## config.mk

```make
export PLATFORM = ihp-sg13g2
export DESIGN_NAME = reg_wr_sched
export DESIGN_NICKNAME = d
export VERILOG_FILES = /design/src/rtl/reg_wr_sched.sv
export SDC_FILE = /design/constraint.sdc
export NUM_CORES = 1
export LEC_CHECK = 0
export ABC_AREA = 1
export BUFFER_PORTS_ARGS = -buffer_cell sg13g2_buf_4
export CAP_MARGIN = 10
export CORE_UTILIZATION = 44
export DETAILED_ROUTE_END_ITERATION = 10
export GPL_TIMING_DRIVEN = 0
export PLACE_DENSITY = 0.73
export SYNTH_ARGS = -nofsm -noshare
export SYNTH_HDL_FRONTEND = slang
export SYNTH_SLANG_ARGS = --single-unit
```

## constraint.sdc

```tcl
create_clock -name clk -period 2.25 [get_ports clk]
set_input_delay 0.225 -clock clk [delete_from_list [all_inputs] [get_ports clk]]
set_output_delay 0.225 -clock clk [all_outputs]
set_load 0.02 [all_outputs]
```

## src/rtl/reg_wr_sched.sv

```systemverilog
// Write-port scheduler for the register file: arbitrates A/B writers, splits PCLINK into LR then PC.
// Optional privilege check on STATUS writes when REG_WR_SCHED_PRIV_CHECK_EN is defined.
module reg_wr_sched #(
    parameter int          FAIR        = 1,
    parameter logic [31:0] LINK_OFFSET = 32'd0
) (
    input  logic        clk,
    input  logic        rst,
    input  logic        a_valid,
    output logic        a_ready,
    input  logic [3:0]  a_sel,
    input  logic [31:0] a_data,
    input  logic [1:0]  a_mask,
    input  logic        b_valid,
    output logic        b_ready,
    input  logic [3:0]  b_sel,
    input  logic [31:0] b_data,
    input  logic [1:0]  b_mask,
    input  logic [31:0] pc_in,
    input  logic        mode,
    output logic        wr_en,
    output logic [3:0]  wr_sel,
    output logic [31:0] wr_data,
    output logic [31:0] wr_mask,
    output logic        busy,
    output logic        priv_fault
);
    localparam logic [3:0] SEL_STATUS = 4'hB;
    localparam logic [3:0] SEL_LR     = 4'hD;
    localparam logic [3:0] SEL_PCLINK = 4'hE;
    localparam logic [3:0] SEL_PC     = 4'hF;

    typedef enum logic {IDLE, LINK} state_e;

    typedef struct packed {
        logic [3:0]  sel;
        logic [31:0] data;
        logic [1:0]  mask;
    } req_t;

    function automatic logic [31:0] get_mask_32(input logic [1:0] code);
        case (code)
            2'd0:    return 32'h0000_00FF;
            2'd1:    return 32'h0000_FFFF;
            2'd2:    return 32'h00FF_FFFF;
            default: return 32'hFFFF_FFFF;
        endcase
    endfunction

    state_e      state_q, state_d;
    logic        last_b_q;
    logic [31:0] pend_data_q;
    logic [1:0]  pend_mask_q;
    logic        grant_a, grant_b, accept, drop;
    req_t        req;
    logic        nxt_en, nxt_fault;
    logic [3:0]  nxt_sel;
    logic [31:0] nxt_data, nxt_mask;

    // last_b_q resets to B so A wins the first tie under round-robin.
    always_comb begin
        grant_a = a_valid && (!b_valid || (FAIR == 0) || last_b_q);
        grant_b = b_valid && !grant_a;
    end

    assign a_ready = !rst && (state_q == IDLE) && grant_a;
    assign b_ready = !rst && (state_q == IDLE) && grant_b;
    assign accept  = a_ready || b_ready;
    assign req     = grant_a ? '{sel: a_sel, data: a_data, mask: a_mask}
                             : '{sel: b_sel, data: b_data, mask: b_mask};

`ifdef REG_WR_SCHED_PRIV_CHECK_EN
    assign drop = (req.sel == SEL_STATUS) && mode;
`else
    logic unused_mode;
    assign unused_mode = mode;
    assign drop        = 1'b0;
`endif

    always_comb begin
        state_d = state_q;
        case (state_q)
            IDLE:    if (accept && req.sel == SEL_PCLINK) state_d = LINK;
            LINK:    state_d = IDLE;
            default: state_d = IDLE;
        endcase
    end

    // Next values of the registered write port.
    always_comb begin
        nxt_en    = 1'b0;
        nxt_sel   = 4'd0;
        nxt_data  = 32'd0;
        nxt_mask  = 32'd0;
        nxt_fault = 1'b0;
        if (state_q == LINK) begin
            nxt_en   = 1'b1;
            nxt_sel  = SEL_PC;
            nxt_data = pend_data_q;
            nxt_mask = get_mask_32(pend_mask_q);
        end else if (accept) begin
            if (req.sel == SEL_PCLINK) begin
                nxt_en   = 1'b1;
                nxt_sel  = SEL_LR;
                nxt_data = pc_in + LINK_OFFSET;
                nxt_mask = 32'hFFFF_FFFF;
            end else if (drop) begin
                nxt_fault = 1'b1;
            end else begin
                nxt_en   = 1'b1;
                nxt_sel  = req.sel;
                nxt_data = req.data;
                nxt_mask = get_mask_32(req.mask);
            end
        end
    end

    always_ff @(posedge clk) begin
        if (rst) begin
            state_q     <= IDLE;
            last_b_q    <= 1'b1;
            pend_data_q <= 32'd0;
            pend_mask_q <= 2'd0;
            wr_en       <= 1'b0;
            wr_sel      <= 4'd0;
            wr_data     <= 32'd0;
            wr_mask     <= 32'd0;
            busy        <= 1'b0;
            priv_fault  <= 1'b0;
        end else begin
            state_q    <= state_d;
            wr_en      <= nxt_en;
            wr_sel     <= nxt_sel;
            wr_data    <= nxt_data;
            wr_mask    <= nxt_mask;
            busy       <= (state_d == LINK);
            priv_fault <= nxt_fault;
            if (accept) begin
                last_b_q    <= grant_b;
                pend_data_q <= req.data;
                pend_mask_q <= req.mask;
            end
        end
    end
endmodule

```

## ihp-sg13g2_excerpts/config.mk

```make
# From ihp-sg13g2/config.mk (excerpt)
# The design's config.mk overrides what is set with ?=.
export DONT_USE_CELLS += \
sg13g2_lgcp_1 \
sg13g2_sighold \
sg13g2_slgcp_1 \
sg13g2_dfrbp_2
export MIN_ROUTING_LAYER    ?= Metal2
export MAX_ROUTING_LAYER    ?= Metal5
```

## ihp-sg13g2_excerpts/tech.lef

```lef
# From ihp-sg13g2/lef/sg13g2_tech.lef (excerpt)
LAYER Metal2
  TYPE ROUTING ;
  DIRECTION VERTICAL ;
  PITCH 0.48 ;
  WIDTH 0.20 ;
END Metal2
LAYER Metal3
  TYPE ROUTING ;
  DIRECTION HORIZONTAL ;
  PITCH 0.42 ;
  WIDTH 0.20 ;
END Metal3
LAYER Metal4
  TYPE ROUTING ;
  DIRECTION VERTICAL ;
  PITCH 0.48 ;
  WIDTH 0.20 ;
END Metal4
LAYER Metal5
  TYPE ROUTING ;
  DIRECTION HORIZONTAL ;
  PITCH 0.42 ;
  WIDTH 0.20 ;
END Metal5
# From ihp-sg13g2/lef/sg13g2_stdcell.lef (excerpt)
SITE CoreSite
  CLASS CORE ;
  SIZE 0.48 BY 3.78 ;
END CoreSite
```

## ihp-sg13g2_excerpts/setRC.tcl

```tcl
# From ihp-sg13g2/setRC.tcl (excerpt)
# Resistance in kohm and capacitance in pF, per um of wire. Final timing uses extracted values instead.
set_layer_rc -layer Metal2 -resistance 2.53519E-03 -capacitance 1.69121E-04
set_layer_rc -layer Metal3 -resistance 1.54329E-03 -capacitance 1.82832E-04
set_layer_rc -layer Metal4 -resistance 6.31424E-04 -capacitance 1.66454E-04
set_layer_rc -layer Metal5 -resistance 6.84051E-04 -capacitance 8.57431E-05
set_wire_rc -signal -resistance 2.07259E-03 -capacitance 1.73072E-04
set_wire_rc -clock -resistance 2.48603E-03 -capacitance 1.44812E-04
```

## ihp-sg13g2_excerpts/cells.lib

```liberty
/* Parts of the Liberty data used for synthesis and timing (excerpt, values as in the source). It
   holds, for a selection of cell families, the type with the most instances after synthesis (run
   1). It also covers part of the worst setup path after synthesis (run 1). Delay tables are given
   for some arcs of that path. The other tables are samples, cut to their first index points.
   Everything else is left out. */
/* ihp-sg13g2/lib/sg13g2_stdcell_typ_1p20V_25C.lib */
library (sg13g2_stdcell_typ_1p20V_25C) {
  delay_model : table_lookup;
  capacitive_load_unit (1,pf);
  leakage_power_unit : "1pW";
  time_unit : "1ns";
  voltage_unit : "1V";
  nom_temperature : 25;
  nom_voltage : 1.2;
  operating_conditions (sg13g2_stdcell_typ_1p20V_25C) {
    process : 1;
    temperature : 25;
    voltage : 1.2;
  }
  power_lut_template (POWER_7x7ds1) {
    variable_1 : input_transition_time;
    variable_2 : total_output_net_capacitance;
  }
  lu_table_template (TIMING_DELAY_7x7ds1) {
    variable_1 : input_net_transition;
    variable_2 : total_output_net_capacitance;
  }
  power_lut_template (passive_POWER_7x1ds1) {
    variable_1 : input_transition_time;
  }
  cell (sg13g2_a21oi_1) {
    area : 9.072;
    cell_leakage_power : 114.477;
    pin (Y) {
      direction : "output";
      function : "!((A1*A2)+B1)";
    }
    pin (A1) {
      direction : "input";
      capacitance : 0.00301392;
      rise_capacitance : 0.00298592;
      fall_capacitance : 0.00304192;
    }
    pin (A2) {
      direction : "input";
      capacitance : 0.00304949;
      rise_capacitance : 0.00309582;
      fall_capacitance : 0.00300316;
    }
    pin (B1) {
      direction : "input";
      capacitance : 0.00287829;
      rise_capacitance : 0.0029488;
      fall_capacitance : 0.00280779;
    }
  }
  cell (sg13g2_buf_1) {
    area : 7.2576;
    cell_leakage_power : 110.317;
    pin (X) {
      direction : "output";
      function : "A";
    }
    pin (A) {
      direction : "input";
      capacitance : 0.00226339;
      rise_capacitance : 0.00229273;
      fall_capacitance : 0.00223405;
    }
  }
  cell (sg13g2_buf_8) {
    area : 23.5872;
    pin (X) {
      direction : "output";
      function : "A";
      timing () {
        related_pin : "A";
        timing_sense : positive_unate;
        timing_type : combinational;
        cell_rise (TIMING_DELAY_7x7ds1) {
          index_1 ("0.0186, 0.0966, 0.174, 0.3294, 0.6408, 1.263, 2.5074");
          index_2 ("0.001, 0.1872, 0.312, 0.5184, 0.864, 1.44, 2.4");
          values ( \
            "0.0558704, 0.128711, 0.172578, 0.244419, 0.365035, 0.565099, 0.898737", \
            "0.0936785, 0.167695, 0.211413, 0.283443, 0.403843, 0.604508, 0.938082", \
            "0.118276, 0.194256, 0.23788, 0.309986, 0.430223, 0.630608, 0.964049", \
            "0.153844, 0.234287, 0.277558, 0.348997, 0.468887, 0.668695, 1.00243", \
            "0.202884, 0.292883, 0.335451, 0.406911, 0.526009, 0.725633, 1.05896", \
            "0.269509, 0.377137, 0.419155, 0.489546, 0.608051, 0.806617, 1.13888", \
            "0.359444, 0.487487, 0.536873, 0.606497, 0.725066, 0.923544, 1.25452" \
          );
        }
      }
    }
    pin (A) {
      direction : "input";
      capacitance : 0.00856578;
      rise_capacitance : 0.00870885;
      fall_capacitance : 0.00842272;
    }
  }
  cell (sg13g2_dfrbpq_1) {
    area : 48.9888;
    cell_leakage_power : 510.516;
    pin (Q) {
      direction : "output";
      function : "IQ";
    }
    pin (CLK) {
      direction : "input";
      capacitance : 0.00276968;
      rise_capacitance : 0.00296935;
      fall_capacitance : 0.00253673;
      internal_power () {
        rise_power (passive_POWER_7x1ds1) {
          index_1 ("0.0186, 0.0966");
          values ( \
            "0.0110468, 0.0106605" \
          );
        }
      }
    }
    pin (D) {
      direction : "input";
      capacitance : 0.00141962;
      rise_capacitance : 0.00140953;
      fall_capacitance : 0.00142972;
    }
    pin (RESET_B) {
      direction : "input";
      capacitance : 0.00508666;
      rise_capacitance : 0.00509659;
      fall_capacitance : 0.00507838;
    }
    ff (IQ,IQN) {
      clear : "RESET_B'";
      clocked_on : "CLK";
      next_state : "D";
    }
  }
  cell (sg13g2_nand2_1) {
    area : 7.2576;
    cell_leakage_power : 81.2456;
    pin (Y) {
      direction : "output";
      function : "!(A*B)";
      internal_power () {
        related_pin : "B";
        rise_power (POWER_7x7ds1) {
          index_1 ("0.0186, 0.0966, 0.174");
          index_2 ("0.001, 0.0234");
          values ( \
            "0.00191815, 0.00206323", \
            "0.00176814, 0.00192937", \
            "0.00188254, 0.00186873" \
          );
        }
      }
    }
    pin (A) {
      direction : "input";
      capacitance : 0.00288593;
      rise_capacitance : 0.00292764;
      fall_capacitance : 0.00284422;
    }
    pin (B) {
      direction : "input";
      capacitance : 0.00297812;
      rise_capacitance : 0.00309603;
      fall_capacitance : 0.0028602;
    }
  }
  cell (sg13g2_nand3_1) {
    area : 9.072;
    pin (Y) {
      direction : "output";
      function : "!(A*B*C)";
      timing () {
        related_pin : "A";
        timing_sense : negative_unate;
        timing_type : combinational;
        cell_fall (TIMING_DELAY_7x7ds1) {
          index_1 ("0.0186, 0.0966, 0.174, 0.3294, 0.6408, 1.263, 2.5074");
          index_2 ("0.001, 0.0234, 0.039, 0.0648, 0.108, 0.18, 0.3");
          values ( \
            "0.0439296, 0.180243, 0.273306, 0.426913, 0.684112, 1.11264, 1.82685", \
            "0.0694206, 0.217081, 0.310674, 0.464647, 0.722055, 1.15111, 1.86538", \
            "0.0856332, 0.252329, 0.347774, 0.502035, 0.759518, 1.18809, 1.90242", \
            "0.108146, 0.311207, 0.416124, 0.575859, 0.834069, 1.2623, 1.97746", \
            "0.140848, 0.401689, 0.527262, 0.708536, 0.98259, 1.41476, 2.12781", \
            "0.187646, 0.531913, 0.692326, 0.915855, 1.23504, 1.70455, 2.43509", \
            "0.254861, 0.712685, 0.926169, 1.21319, 1.61689, 2.17871, 2.99382" \
          );
        }
      }
    }
    pin (A) {
      direction : "input";
      capacitance : 0.00287977;
      rise_capacitance : 0.00291574;
      fall_capacitance : 0.0028438;
    }
    pin (B) {
      direction : "input";
      capacitance : 0.00300949;
      rise_capacitance : 0.00311491;
      fall_capacitance : 0.00290407;
    }
    pin (C) {
      direction : "input";
      capacitance : 0.00297917;
      rise_capacitance : 0.00310025;
      fall_capacitance : 0.00285809;
    }
  }
  cell (sg13g2_nor2b_1) {
    area : 9.072;
    cell_leakage_power : 130.258;
    pin (Y) {
      direction : "output";
      function : "!(A+!B_N)";
      timing () {
        related_pin : "A";
        timing_sense : negative_unate;
        timing_type : combinational;
        cell_rise (TIMING_DELAY_7x7ds1) {
          index_1 ("0.0186, 0.0966, 0.174, 0.3294, 0.6408, 1.263, 2.5074");
          index_2 ("0.001, 0.0234, 0.039, 0.0648, 0.108, 0.18, 0.3");
          values ( \
            "0.035322, 0.168088, 0.258256, 0.406608, 0.655046, 1.06863, 1.75833", \
            "0.0582541, 0.20336, 0.293643, 0.442558, 0.691437, 1.1055, 1.79641", \
            "0.0706163, 0.236802, 0.328509, 0.477004, 0.725775, 1.13966, 1.83025", \
            "0.0874777, 0.29499, 0.396034, 0.549591, 0.798989, 1.21307, 1.90281", \
            "0.110197, 0.382883, 0.507566, 0.682776, 0.945476, 1.363, 2.05223", \
            "0.139934, 0.503086, 0.664438, 0.88547, 1.19399, 1.64713, 2.34657", \
            "0.178388, 0.659803, 0.878622, 1.17002, 1.56731, 2.11396, 2.89765" \
          );
        }
      }
    }
    pin (A) {
      direction : "input";
      capacitance : 0.00292348;
      rise_capacitance : 0.00299738;
      fall_capacitance : 0.00284958;
    }
    pin (B_N) {
      direction : "input";
      capacitance : 0.00226593;
      rise_capacitance : 0.00229613;
      fall_capacitance : 0.00223574;
    }
  }
}
```

After elaboration in Yosys (flattened, before gate mapping)
Cells that the tools add are included.

storage, ports and cells
  register bits after elaboration = 105
  bits of input ports = 113
  output and inout port bits = 73
  word-level logic and storage cells = 43

operators by class
  equal/unequal tests = 5
  mux-type cells = 16
  bitwise gates (word level) = 1
  reductions and logical operators = 13

operators by type and width
  operator                                                         number
  32-bit 2-to-1 mux                                                6
  32-bit case mux with 3 select lines                              2
  38-bit 2-to-1 mux                                                1
  4-bit 2-to-1 mux                                                 3
  1-bit logical AND                                                6
  2-bit by 1-bit == test with 1-bit output, second input constant  2
  2-bit == test, second input constant                             2
  4-bit == test, second input constant                             1
  2-bit logical NOT                                                2
  1-bit logical NOT                                                3
  1-bit 2-to-1 mux                                                 3
  1-bit logical OR                                                 2
  1-bit case mux with 2 select lines                               1
  1-bit NOT                                                        1

Logic depth before layout (Yosys ltp)
Gate-level depths: netlist (run 1).

  word-level depth = 10
  mapped depth = 13
  mapped depth without buffers = 11

Worst setup path before layout (run 1)
Ideal clock, no wire load.

  path kind = register to register
  from = reg state_q
  to = reg wr_data[30]
  setup time = 0.120 ns
  data arrival time = 1.217 ns
  required time = 2.130 ns
  path slack = 0.913 ns
  stages on the path, launching flop included = 12
  path buffers = 3
  period minus slack after synthesis = 1.337 ns
  path through = dfrbpq_1 buf_4 inv_2 nand3_1 nor2_1 nor2_1 buf_4 nor2_2 buf_8 nand2_1 nor2b_2 nor2b_1

between the ends
  longest elaborated chain between the ends = 6
  elaborated cells on any way between the ends = 7
  classes of those cells = mux (2); bitwise (1); reduce/logical (4)

RTL lines
  element                          line  text
  from (decl)                      50    state_e state_q, state_d;
  from (signal assigned)           131   state_q <= state_d;
  1-bit NOT                        -
  1-bit logical AND (2 in series)  67    assign b_ready = !rst && (state_q == IDLE) && grant_b;
  via b_ready                      15    output logic b_ready,
  1-bit logical OR                 68    assign accept = a_ready || b_ready;
  32-bit 2-to-1 mux                101   end else if (accept) begin
  32-bit 2-to-1 mux                96    if (state_q == LINK) begin
  to (signal assigned)             134   wr_data <= nxt_data;
  to (decl)                        23    output logic [31:0] wr_data,

The timed path passes the listed nets, and every way through them passes these cells.
A chain may end at the register's enable or synchronous reset.

Worst setup path in the final report (run 1)
  from = reg last_b_q
  to = reg wr_data[30]

between the ends
  longest elaborated chain between the ends = 8
  elaborated cells on any way between the ends = 12
  classes of those cells = eq/ne (1); mux (4); reduce/logical (7)

RTL lines
  element                                                    line  text
  from (decl)                                                51    logic last_b_q;
  from (signal assigned)                                     139   last_b_q <= grant_b;
  1-bit logical OR *                                         62    grant_a = a_valid && (!b_valid || (FAIR == 0) || last_b_q);
  1-bit logical AND *                                        62
  branches (longest 4 deep; another with 38-bit 2-to-1 mux)  -
  32-bit 2-to-1 mux *                                        101
  32-bit 2-to-1 mux *                                        96

Every way passes the cells marked *.

Use of the excerpt's cells after synthesis (run 1)
cells by type
  cell                           number  area (sq um)
  nand2_1                        115     834.6
  dfrbpq_1                       76      3723.1
  nor2b_1                        54      489.9
  buf_1                          45      326.6
  nand3_1                        42      381.0
  a21oi_1                        41      372.0
  buf_8                          2       47.2
  types not in the excerpt (17)  166     1756.3
  all cells                      541     7930.7

Slew, load and delay along the worst setup path after synthesis (run 1)
Ideal clock, no wire load.

launch
  path kind = register to register
  launch clock arrival = 0.0000 ns

arcs
  cell      pins      edge in and out  input slew (ns)  load (pF)  cell delay (ns)
  dfrbpq_1  CLK -> Q  rise -> fall     0.0000           0.0236     0.2004
  buf_4     A -> X    fall -> fall     0.0791           0.0294     0.1114
  inv_2     A -> Y    fall -> rise     0.0388           0.0182     0.0495
  nand3_1   A -> Y    rise -> fall     0.0471           0.0061     0.0853
  nor2_1    A -> Y    fall -> rise     0.0786           0.0230     0.1945
  nor2_1    A -> Y    rise -> fall     0.2051           0.0036     0.0818
  buf_4     A -> X    fall -> fall     0.0548           0.0328     0.1020
  nor2_2    A -> Y    fall -> rise     0.0405           0.0234     0.1146
  buf_8     A -> X    rise -> rise     0.1158           0.0431     0.1166
  nand2_1   A -> Y    rise -> fall     0.0387           0.0026     0.0432
  nor2b_2   B_N -> Y  fall -> fall     0.0316           0.0028     0.0786
  nor2b_1   A -> Y    fall -> rise     0.0228           0.0014     0.0390

end of the path
  data arrival time = 1.2170 ns
  required time = 2.1304 ns
  path slack = 0.9134 ns

==> results.toml, run 1 <==
[synth]
syn_area_per_cell_sq_um = 14.7
ys_warn_count = 1
yosysSeqAreaShare_pct = 46.9
synth_area_sq_um = 7930
synth_top_cell_area_share_pct = 46.9
synthCells = 541
synth_area_leader_cell = "dfrbpq_1"
synthTopCellsByArea = "dfrbpq_1 47%, nand2_1 11%, mux2_1 7.8%"
synthDistinctLibCells = 24
ys_seq_elements = 76

[sta]
skew_ns = 0.0106
hold_viol = 0
fin_setup_tns_ns = 0
period_minus_slack_ns = 2.00
slew-limit-headroom_pct = 87.3
setup_viol = 0
period_share_pct = 88.7
drv_fanout = 1
tightest_slew_ns = 0.318
clock.fmax_mhz = 501
rsz0062_at_grt = "no"
maxSlewViolCount = 0

[floorplanning]
fp.coreArea_sq_um = 17700
initial_core_util_pct = 44.8
core.rowCount = 35
n_tap_cell = 0
die_w_um = 169
fp.dieH_um = 169
dieArea_sq_um = 28600
ios = 186

[global_routing]
grt_max_degree = 17
grt_pass1_vias = 4432
busiest_layer = "Metal2"
use_metal2_pct = 25.8
overflow = 0
track_usage_pct = 10.2
antenna_found_initial = 0
grt_use_metal3_pct = 15.7
grt_first_pass_wirelength_um = 32000
grt_use_metal4_pct = 0.398

[worst_setup_path]
critPathMaxStageDelay_ns = 0.26
crit_path_end_kind = "register"
crit_chain = "inv_4, nand2_2, nand2_2, buf_8, buf_1, nand2_1, nand2_1, nand2_2, nor2_2, nor2_2, buf_8, buf_1, nand2_1, nor2b_2, nor2b_1"
cp-start-kind = "register"
reg2reg_depth = 15
crit_required_ns = 2.47
critPathKind = "reg2reg"
cp_max_fo = 8
crit_slowest_cell = "buf_1"
worstPathArrival_ns = 2.22

[cells_and_area]
num-fill-cells = 914
final_cell_mix = "188 x buf_4, 115 x nand2_1, 77 x buf_1"
antennaDiodeCount = 0
multi_input_area_sq_um = 3380
seqCellArea_sq_um = 3720
fin_nets = 961
layout_commonest_cell = "buf_4"
final_util_pct = 66.3
syn2layout_area_growth_pct = 48.1
layout-drive-gt1-share_pct = 28.8

[pwr]
p_leak_uw = 0.465
powerDensity_nw_per_um2 = 299
p_total_uw = 3510
peakVddDrop_uv = 2960

[placed_design]
hpwl_um = 17900
place_congestion = 0.585
port_buffers = 181

[cts]
clock-sinks = 76
cts_setup_buffers = 0
clk_pin_slew_ns = 0.03
clk_latency_ns = 0.33
cts_hold_buf = 0
cts_resized = 0
h-tree-depth = 4
cts_buffer_depth = 2
cts_tree = "built"
ctsRootBufferMaster = "buf_4"
numCtsBuffers = 17

[run_status]
violations = "max-fanout violations"
outcome = "complete, but fails checks"

[min_path]
holdCritPathClass = "in2reg"
holdPathStages = 2

[detailed_routing]
drt-initial-drc-count = 221
ant_nets = 0
wl_per_cell_um = 25.1
vias_per_cell = 5.03
drc = 0
drtPass1Iterations = 4
via_count = 4277
routed_wl_um = 21300

[flow_run]
cap_violations = 0
[through the flow]
step | instances | hold WS [ns] | cell area, sq um | setup slack [ns]
after floorplan | 616 | 0.266 | 8480 | 0.913
after global placement | 797 | 0.275 | 11100 | 0.702
after detailed placement | 829 | 0.279 | 11300 | 0.201
after CTS | 850 | 0.0402 | 11700 | 0.280
after global routing | 850 | 0.0173 | 11700 | 0.129
final | 850 | 0.0476 | 11700 | 0.254
[registers in the layout, indices dropped and copies added (netlist names)]
| name | count |
|---|---|
| wr_data | 32 |
| last_b_q | 1 |
| pend_data_q | 32 |
| wr_en | 1 |
| wr_mask | 3 |
| pend_mask_q | 2 |
| wr_sel | 4 |
| state_q | 1 |
[where the power goes]
group	internal, uW	total (uW)	switching [uW]
Combinational	313	614	301
Sequential	1950	1980	30.1
Clock	541	911	370
[final timing paths]
kind                                              startpoint                            to  slack (ns)
worst min-delay path                                     rst        wr_mask[30]$_SDFF_PP0_        0.05
worst max register to register         last_b_q$_SDFFE_PP1P_        wr_data[30]$_SDFF_PP0_        0.25
worst max-delay path                   last_b_q$_SDFFE_PP1P_        wr_data[30]$_SDFF_PP0_        0.25
worst min register to register  pend_data_q[25]$_SDFFE_PP0P_  pend_data_q[25]$_SDFFE_PP0P_        0.29
[cell type report]
| type | instances | area share [%] |
|---|---|---|
| multi-input cells | 355 | 28.8 |
| repair buffers | 213 | 24.3 |
| clock buffers | 17 | 3.34 |
| inverters | 44 | 2.15 |
| flip-flops and latches | 76 | 31.7 |
| clock inverters | 4 | 0.185 |
| plain buffers | 64 | 4.77 |
| tie cells | 77 | 4.76 |
[critical path: cells and delay by family (launching register included)]
kind,cells,cell delay (ns)
simple gates,10,0.98
buf+inv,5,0.71
flops,1,0.20
[kinds of logic after synthesis]
group                  count (synthesis)  synth area share, %
muxes                                 34                 7.78
AOI/OAI and AO/OA                     74                 8.53
and+or+nand+nor                      247                 26.3
buffers and inverters                108                 10.2
other                                  2                0.183
DFF                                   76                 46.9
[Yosys cell counts]
cell / instances
nor2b_2: 11
nor2_1: 7
tiehi: 1
a21oi_2: 1
nand3_1: 42
nor2b_1: 54
tielo: 1
buf_1: 45
nand2_1: 115
nor2_2: 3
inv_1: 41
mux2_1: 34
a21oi_1: 41
nand2b_2: 1
inv_4: 2
nor3_1: 1
dfrbpq_1: 76
buf_4: 6
nand2_2: 9
nand2b_1: 4
inv_2: 1
o21ai_1: 32
buf_2: 11
buf_8: 2
[metal layers]
metal   part of all wire, %  routed length [um]  vias up
Metal4                  3.6                 770        0
Metal1                    -                   -     2291
Metal2                   53               11200     1878
Metal3                   44                9350      108
Metal5                    0                   0        -
Power figures use the tool's default switching activity.
==> run 2, diff against run 1 <==
Settings changed: HOLD_SLACK_MARGIN from default to 0.06, TNS_END_PERCENT from default to 10.
==> results.toml, run 2 (synthesis results as in run 1) <==
[cells_and_area]
syn2layout_area_growth_pct = 48.3
antennaDiodeCount = 0
reg_top3 = "pend_data_q x32, wr_data x32, wr_sel x4"
final_cell_mix = "188 x buf_4, 115 x nand2_1, 77 x buf_1"
final_util_pct = 66.4
layout-drive-gt1-share_pct = 28.8
fin_area_sq_um = 11800
layout_commonest_cell = "buf_4"
fin_nets = 962

[floorplanning]
dieArea_sq_um = 28600
n_tap_cell = 0
core.rowCount = 35
die_w_um = 169
fp.coreArea_sq_um = 17700
ios = 186
initial_core_util_pct = 44.8
fp.dieH_um = 169

[sta]
maxSlewViolCount = 0
drv_fanout = 1
clock.fmax_mhz = 503
tightest_slew_ns = 0.319
skew_ns = 0.0104
fin_setup_tns_ns = 0
period_minus_slack_ns = 1.99
slew-limit-headroom_pct = 87.3
period_share_pct = 88.4
hold_viol = 0
rsz0062_at_grt = "no"
setup_viol = 0
holdWs_ns = 0.110

[global_routing]
grt_pass1_vias = 4440
grt_max_degree = 17
grt_first_pass_wirelength_um = 32100
busiest_layer = "Metal2"
antenna_found_initial = 0
use_metal2_pct = 25.9
grt_use_metal3_pct = 15.7
overflow = 0
track_usage_pct = 10.2
grt_use_metal4_pct = 0.398

[detailed_routing]
vias_per_cell = 5.06
drc = 0
drtPass1Iterations = 4
via_count = 4302
metal3_length_um = 9400
wl_metal2_um = 11200
drt-initial-drc-count = 197
route.metal4.wl_um = 817
ant_nets = 0
wl_per_cell_um = 25.1
routed_wl_um = 21400

[worst_setup_path]
startpoint = "last_b_q$_SDFFE_PP1P_"
critPathMaxStageDelay_ns = 0.26
timing.rr.end = "wr_data[30]$_SDFF_PP0_"
rrSetupSlack_ns = 0.26
crit-reg2reg-launch = "last_b_q$_SDFFE_PP1P_"
crit_slowest_cell = "buf_1"
crit_chain = "inv_4, nand2_2, nand2_2, buf_8, buf_1, nand2_1, nand2_1, nand2_2, nor2_2, nor2_2, buf_8, buf_1, nand2_1, nor2b_2, nor2b_1"
reg2reg_depth = 15
crit_path_end_kind = "register"
crit_required_ns = 2.47
cp-start-kind = "register"
worstPathArrival_ns = 2.21
worstSetupEndpoint = "wr_data[30]$_SDFF_PP0_"
cp_max_fo = 8
critPathKind = "reg2reg"

[min_path]
holdCritPathClass = "in2reg"

[cts]
clock-sinks = 76
cts_tree = "built"
clk_pin_slew_ns = 0.03
clk_latency_ns = 0.33
cts_resized = 0
cts_buffer_depth = 2
ctsRootBufferMaster = "buf_4"
h-tree-depth = 4
numCtsBuffers = 17

[run_status]
outcome = "complete, but fails checks"
violations = "max-fanout violations"

[flow_run]
cap_violations = 0

[placed_design]
dpl_cell_area_sq_um = 11300
port_buffers = 181
place_congestion = 0.585
hpwl_um = 17900

[pwr]
powerDensity_nw_per_um2 = 298
peakVddDrop_uv = 2960
p_leak_uw = 0.465
-- run 2: cell count changes in the layout (fill, tap and decap cells not counted), sizes merged --
cell,delta
dlygate4sd3,+1
-- run 2: layout make-up --
type	count	area [sq um]
clock buffers	17	392
inverters	44	252
plain buffers	64	561
flip-flops and latches	76	3720
tie cells	77	559
clock inverters	4	21.8
multi-input cells	355	3380
repair buffers	214	2880
fillers	909	5950
-- run 2: worst min-delay path by stage --
stage	slack, ns	startpoint	end	depth (start not counted)
after floorplan	0.27	pend_data_q[0]$_SDFFE_PP0P_	pend_data_q[0]$_SDFFE_PP0P_	2
after global routing	0.10	pc_in[0]	wr_data[0]$_SDFF_PP0_	4
after global placement	0.28	pend_data_q[1]$_SDFFE_PP0P_	pend_data_q[1]$_SDFFE_PP0P_	2
final	0.11	b_valid	last_b_q$_SDFFE_PP1P_	3
after CTS	0.09	b_valid	last_b_q$_SDFFE_PP1P_	3
after detailed placement	0.28	pend_data_q[18]$_SDFFE_PP0P_	pend_data_q[18]$_SDFFE_PP0P_	2
-- run 2: per-stage QoR --
stage | worst slack [ns] | std cells | power, uW
after floorplan | 0.913 | 616 | 2310
after global placement | 0.702 | 797 | 2570
after detailed placement | 0.201 | 829 | 2610
after CTS | 0.280 | 851 | 3530
after global routing | 0.129 | 851 | 3640
final | 0.261 | 851 | 3510
-- run 2: timing repair --
| action | in CTS | in global routing |
|---|---|---|
| hold buffers | 1 | 0 |
| endpoints found under the hold margin | 4 | 0 |
| setup buffers | 0 | 0 |
-- run 2: routing by layer --
| metal | up-vias | part of all wire (%) |
|---|---|---|
| Metal1 | 2291 | - |
| Metal2 | 1893 | 52 |
| Metal3 | 118 | 44 |
| Metal4 | 0 | 3.8 |
| Metal5 | - | 0 |
-- run 2: critical path: cells and delay by family (launching register included) --
family | cells | cell delay (ns)
buffers and inverters | 5 | 0.71
flip-flops | 1 | 0.20
AND/OR/NAND/NOR | 10 | 0.97
-- run 2: power by group --
group | total (uW) | switching, uW | internal [uW]
sequential | 1980 | 30.0 | 1950
clock | 913 | 372 | 541
combinational | 615 | 301 | 314
total | 3510 | 702 | 2810
==> run 3, diff against run 2 <==
Settings changed: CORE_UTILIZATION 44 to 35, PLACE_DENSITY 0.73 to default.
==> results.toml, run 3 (synthesis results as in run 1) <==
[run_status]
outcome = "complete, but fails checks"
violations = "max-fanout violations"

[sta]
setup_viol = 0
rsz0062_at_grt = "no"
clock.fmax_mhz = 519
skew_ns = 0.00374
period_minus_slack_ns = 1.93
tightest_slew_ns = 0.312
drv_fanout = 1
fin_setup_tns_ns = 0
slew-limit-headroom_pct = 87.5
maxSlewViolCount = 0
hold_viol = 0
period_share_pct = 85.6

[floorplanning]
fp.coreArea_sq_um = 22100
die_w_um = 186
n_tap_cell = 0
initial_core_util_pct = 35.8
dieArea_sq_um = 34400
core.rowCount = 39
ios = 186
fp.dieH_um = 186

[placed_design]
dpl_cell_area_sq_um = 11300
hpwl_um = 18400
place_congestion = 0.556
port_buffers = 181

[detailed_routing]
wl_per_cell_um = 26.0
ant_nets = 0
drc = 0
drt-initial-drc-count = 207
routed_wl_um = 22100
via_count = 4211
drtPass1Iterations = 4
vias_per_cell = 4.95

[cts]
clk_latency_ns = 0.30
h-tree-depth = 4
cts_setup_buffers = 0
clock-sinks = 76
numCtsBuffers = 17
cts_buffer_depth = 2
cts_tree = "built"
cts_hold_buf = 0
clk_pin_slew_ns = 0.03
ctsRootBufferMaster = "buf_8"

[cells_and_area]
num-fill-cells = 1263
final_util_pct = 54.7
layout-drive-gt1-share_pct = 28.9
syn2layout_area_growth_pct = 52.7
layout_commonest_cell = "buf_4"
final_cell_mix = "187 x buf_4, 115 x nand2_1, 76 x buf_1, 76 x dfrbpq_1, 76 x tiehi"
fin_nets = 961
antennaDiodeCount = 0
reg_top3 = "pend_data_q x32, wr_data x32, wr_sel x4"
seqCellArea_sq_um = 3720
fin_area_sq_um = 12100
multi_input_area_sq_um = 3380

[min_path]
holdCritPathClass = "in2reg"

[global_routing]
track_usage_pct = 8.67
overflow = 0
grt_first_pass_wirelength_um = 32500
grt_max_degree = 17
grt_pass1_vias = 4415
antenna_found_initial = 0

[pwr]
powerDensity_nw_per_um2 = 342
switching_power_uw = 799
p_leak_uw = 0.719
internal_power_uw = 3340
pwr-share-clk_pct = 37.1
p_total_uw = 4140
p_seq_share_pct = 48.0
p_comb_share_pct = 14.9
peakVddDrop_uv = 5340
swShare_pct = 19.3

[worst_setup_path]
critPathKind = "reg2reg"
crit_path_end_kind = "register"
critPathMaxStageDelay_ns = 0.20
crit_slowest_cell = "buf_1"
crit_chain = "buf_4, buf_1, inv_2, nand3_1, nor2_1, nor2_1, buf_4, buf_2, buf_1, buf_2, buf_1, o21ai_1, a21oi_1"
crit_top_cell = "buf_1"
rrSetupSlack_ns = 0.32
cp-start-kind = "register"
crit_required_ns = 2.41
cp_max_fo = 8
worstPathArrival_ns = 2.09

[flow_run]
cap_violations = 0
[run 3: cell types whose count changed in the layout (fill, tap and decap cells not counted)]
cell / previous run / this run
buf_1: 77 / 76
buf_4: 188 / 187
buf_16: 0 / 16
dlygate4sd3_1: 1 / 0
buf_2: 11 / 12
buf_8: 18 / 3
[run 3: final cells by class]
| class | count | share of cell area (%) |
|---|---|---|
| repair buffers | 213 | 23.6 |
| plain buffers | 64 | 4.63 |
| clock buffers | 17 | 6.19 |
| multi-input cells | 355 | 27.9 |
| tie cells | 77 | 4.62 |
| clock inverters | 4 | 0.180 |
| inverters | 44 | 2.08 |
| flip-flops and latches | 76 | 30.8 |
[run 3: worst paths after layout]
| kind | cells after the start | from | to |
|---|---|---|---|
| hold / removal | 2 | rst | wr_mask[30]$_SDFF_PP0_ |
| setup reg to reg | 13 | state_q$_SDFF_PP0_ | pend_data_q[27]$_SDFFE_PP0P_ |
| setup / recovery | 13 | state_q$_SDFF_PP0_ | pend_data_q[27]$_SDFFE_PP0P_ |
| hold reg to reg | 2 | pend_data_q[16]$_SDFFE_PP0P_ | pend_data_q[16]$_SDFFE_PP0P_ |
[run 3: repair_timing]
action                                  4_1_cts  5_1_grt
hold endpoints to repair                      0        0
endpoints found under the setup margin        0        3
gates resized for setup                       0        1
[run 3: critical path: cells and delay by family (launching register included)]
kind / cells / cell delay (ns)
DFF: 1 / 0.19
AOI/OAI and AO/OA: 2 / 0.22
and+or+nand+nor: 3 / 0.22
buffers and inverters: 8 / 1.18
[run 3: per-layer routing]
metal   track usage [%]  up-vias  routed length [um]
Metal5                0        -                   7
Metal3             14.1       66                9960
Metal2             21.2     1846               11800
Metal1                -     2297                   -
Metal4           0.0391        2                 330
[run 3: power groups by stage]
stage	sequential (uW)	combinational, uW	clock (uW)
CTS	1980	619	1560
global route	1990	672	1610
finish	1980	617	1540
global placement	2000	584	0
detailed placement	2000	615	0
floorplan	2020	293	0
[run 3: metrics by stage]
step	hold WS, ns	cells	worst slack, ns
6_report	0.0944	850	0.324
3_3_place_gp	0.275	797	0.694
5_1_grt	0.0729	850	0.146
2_1_floorplan	0.266	616	0.913
4_1_cts	0.0692	849	0.198
3_5_place_dp	0.280	828	0.128
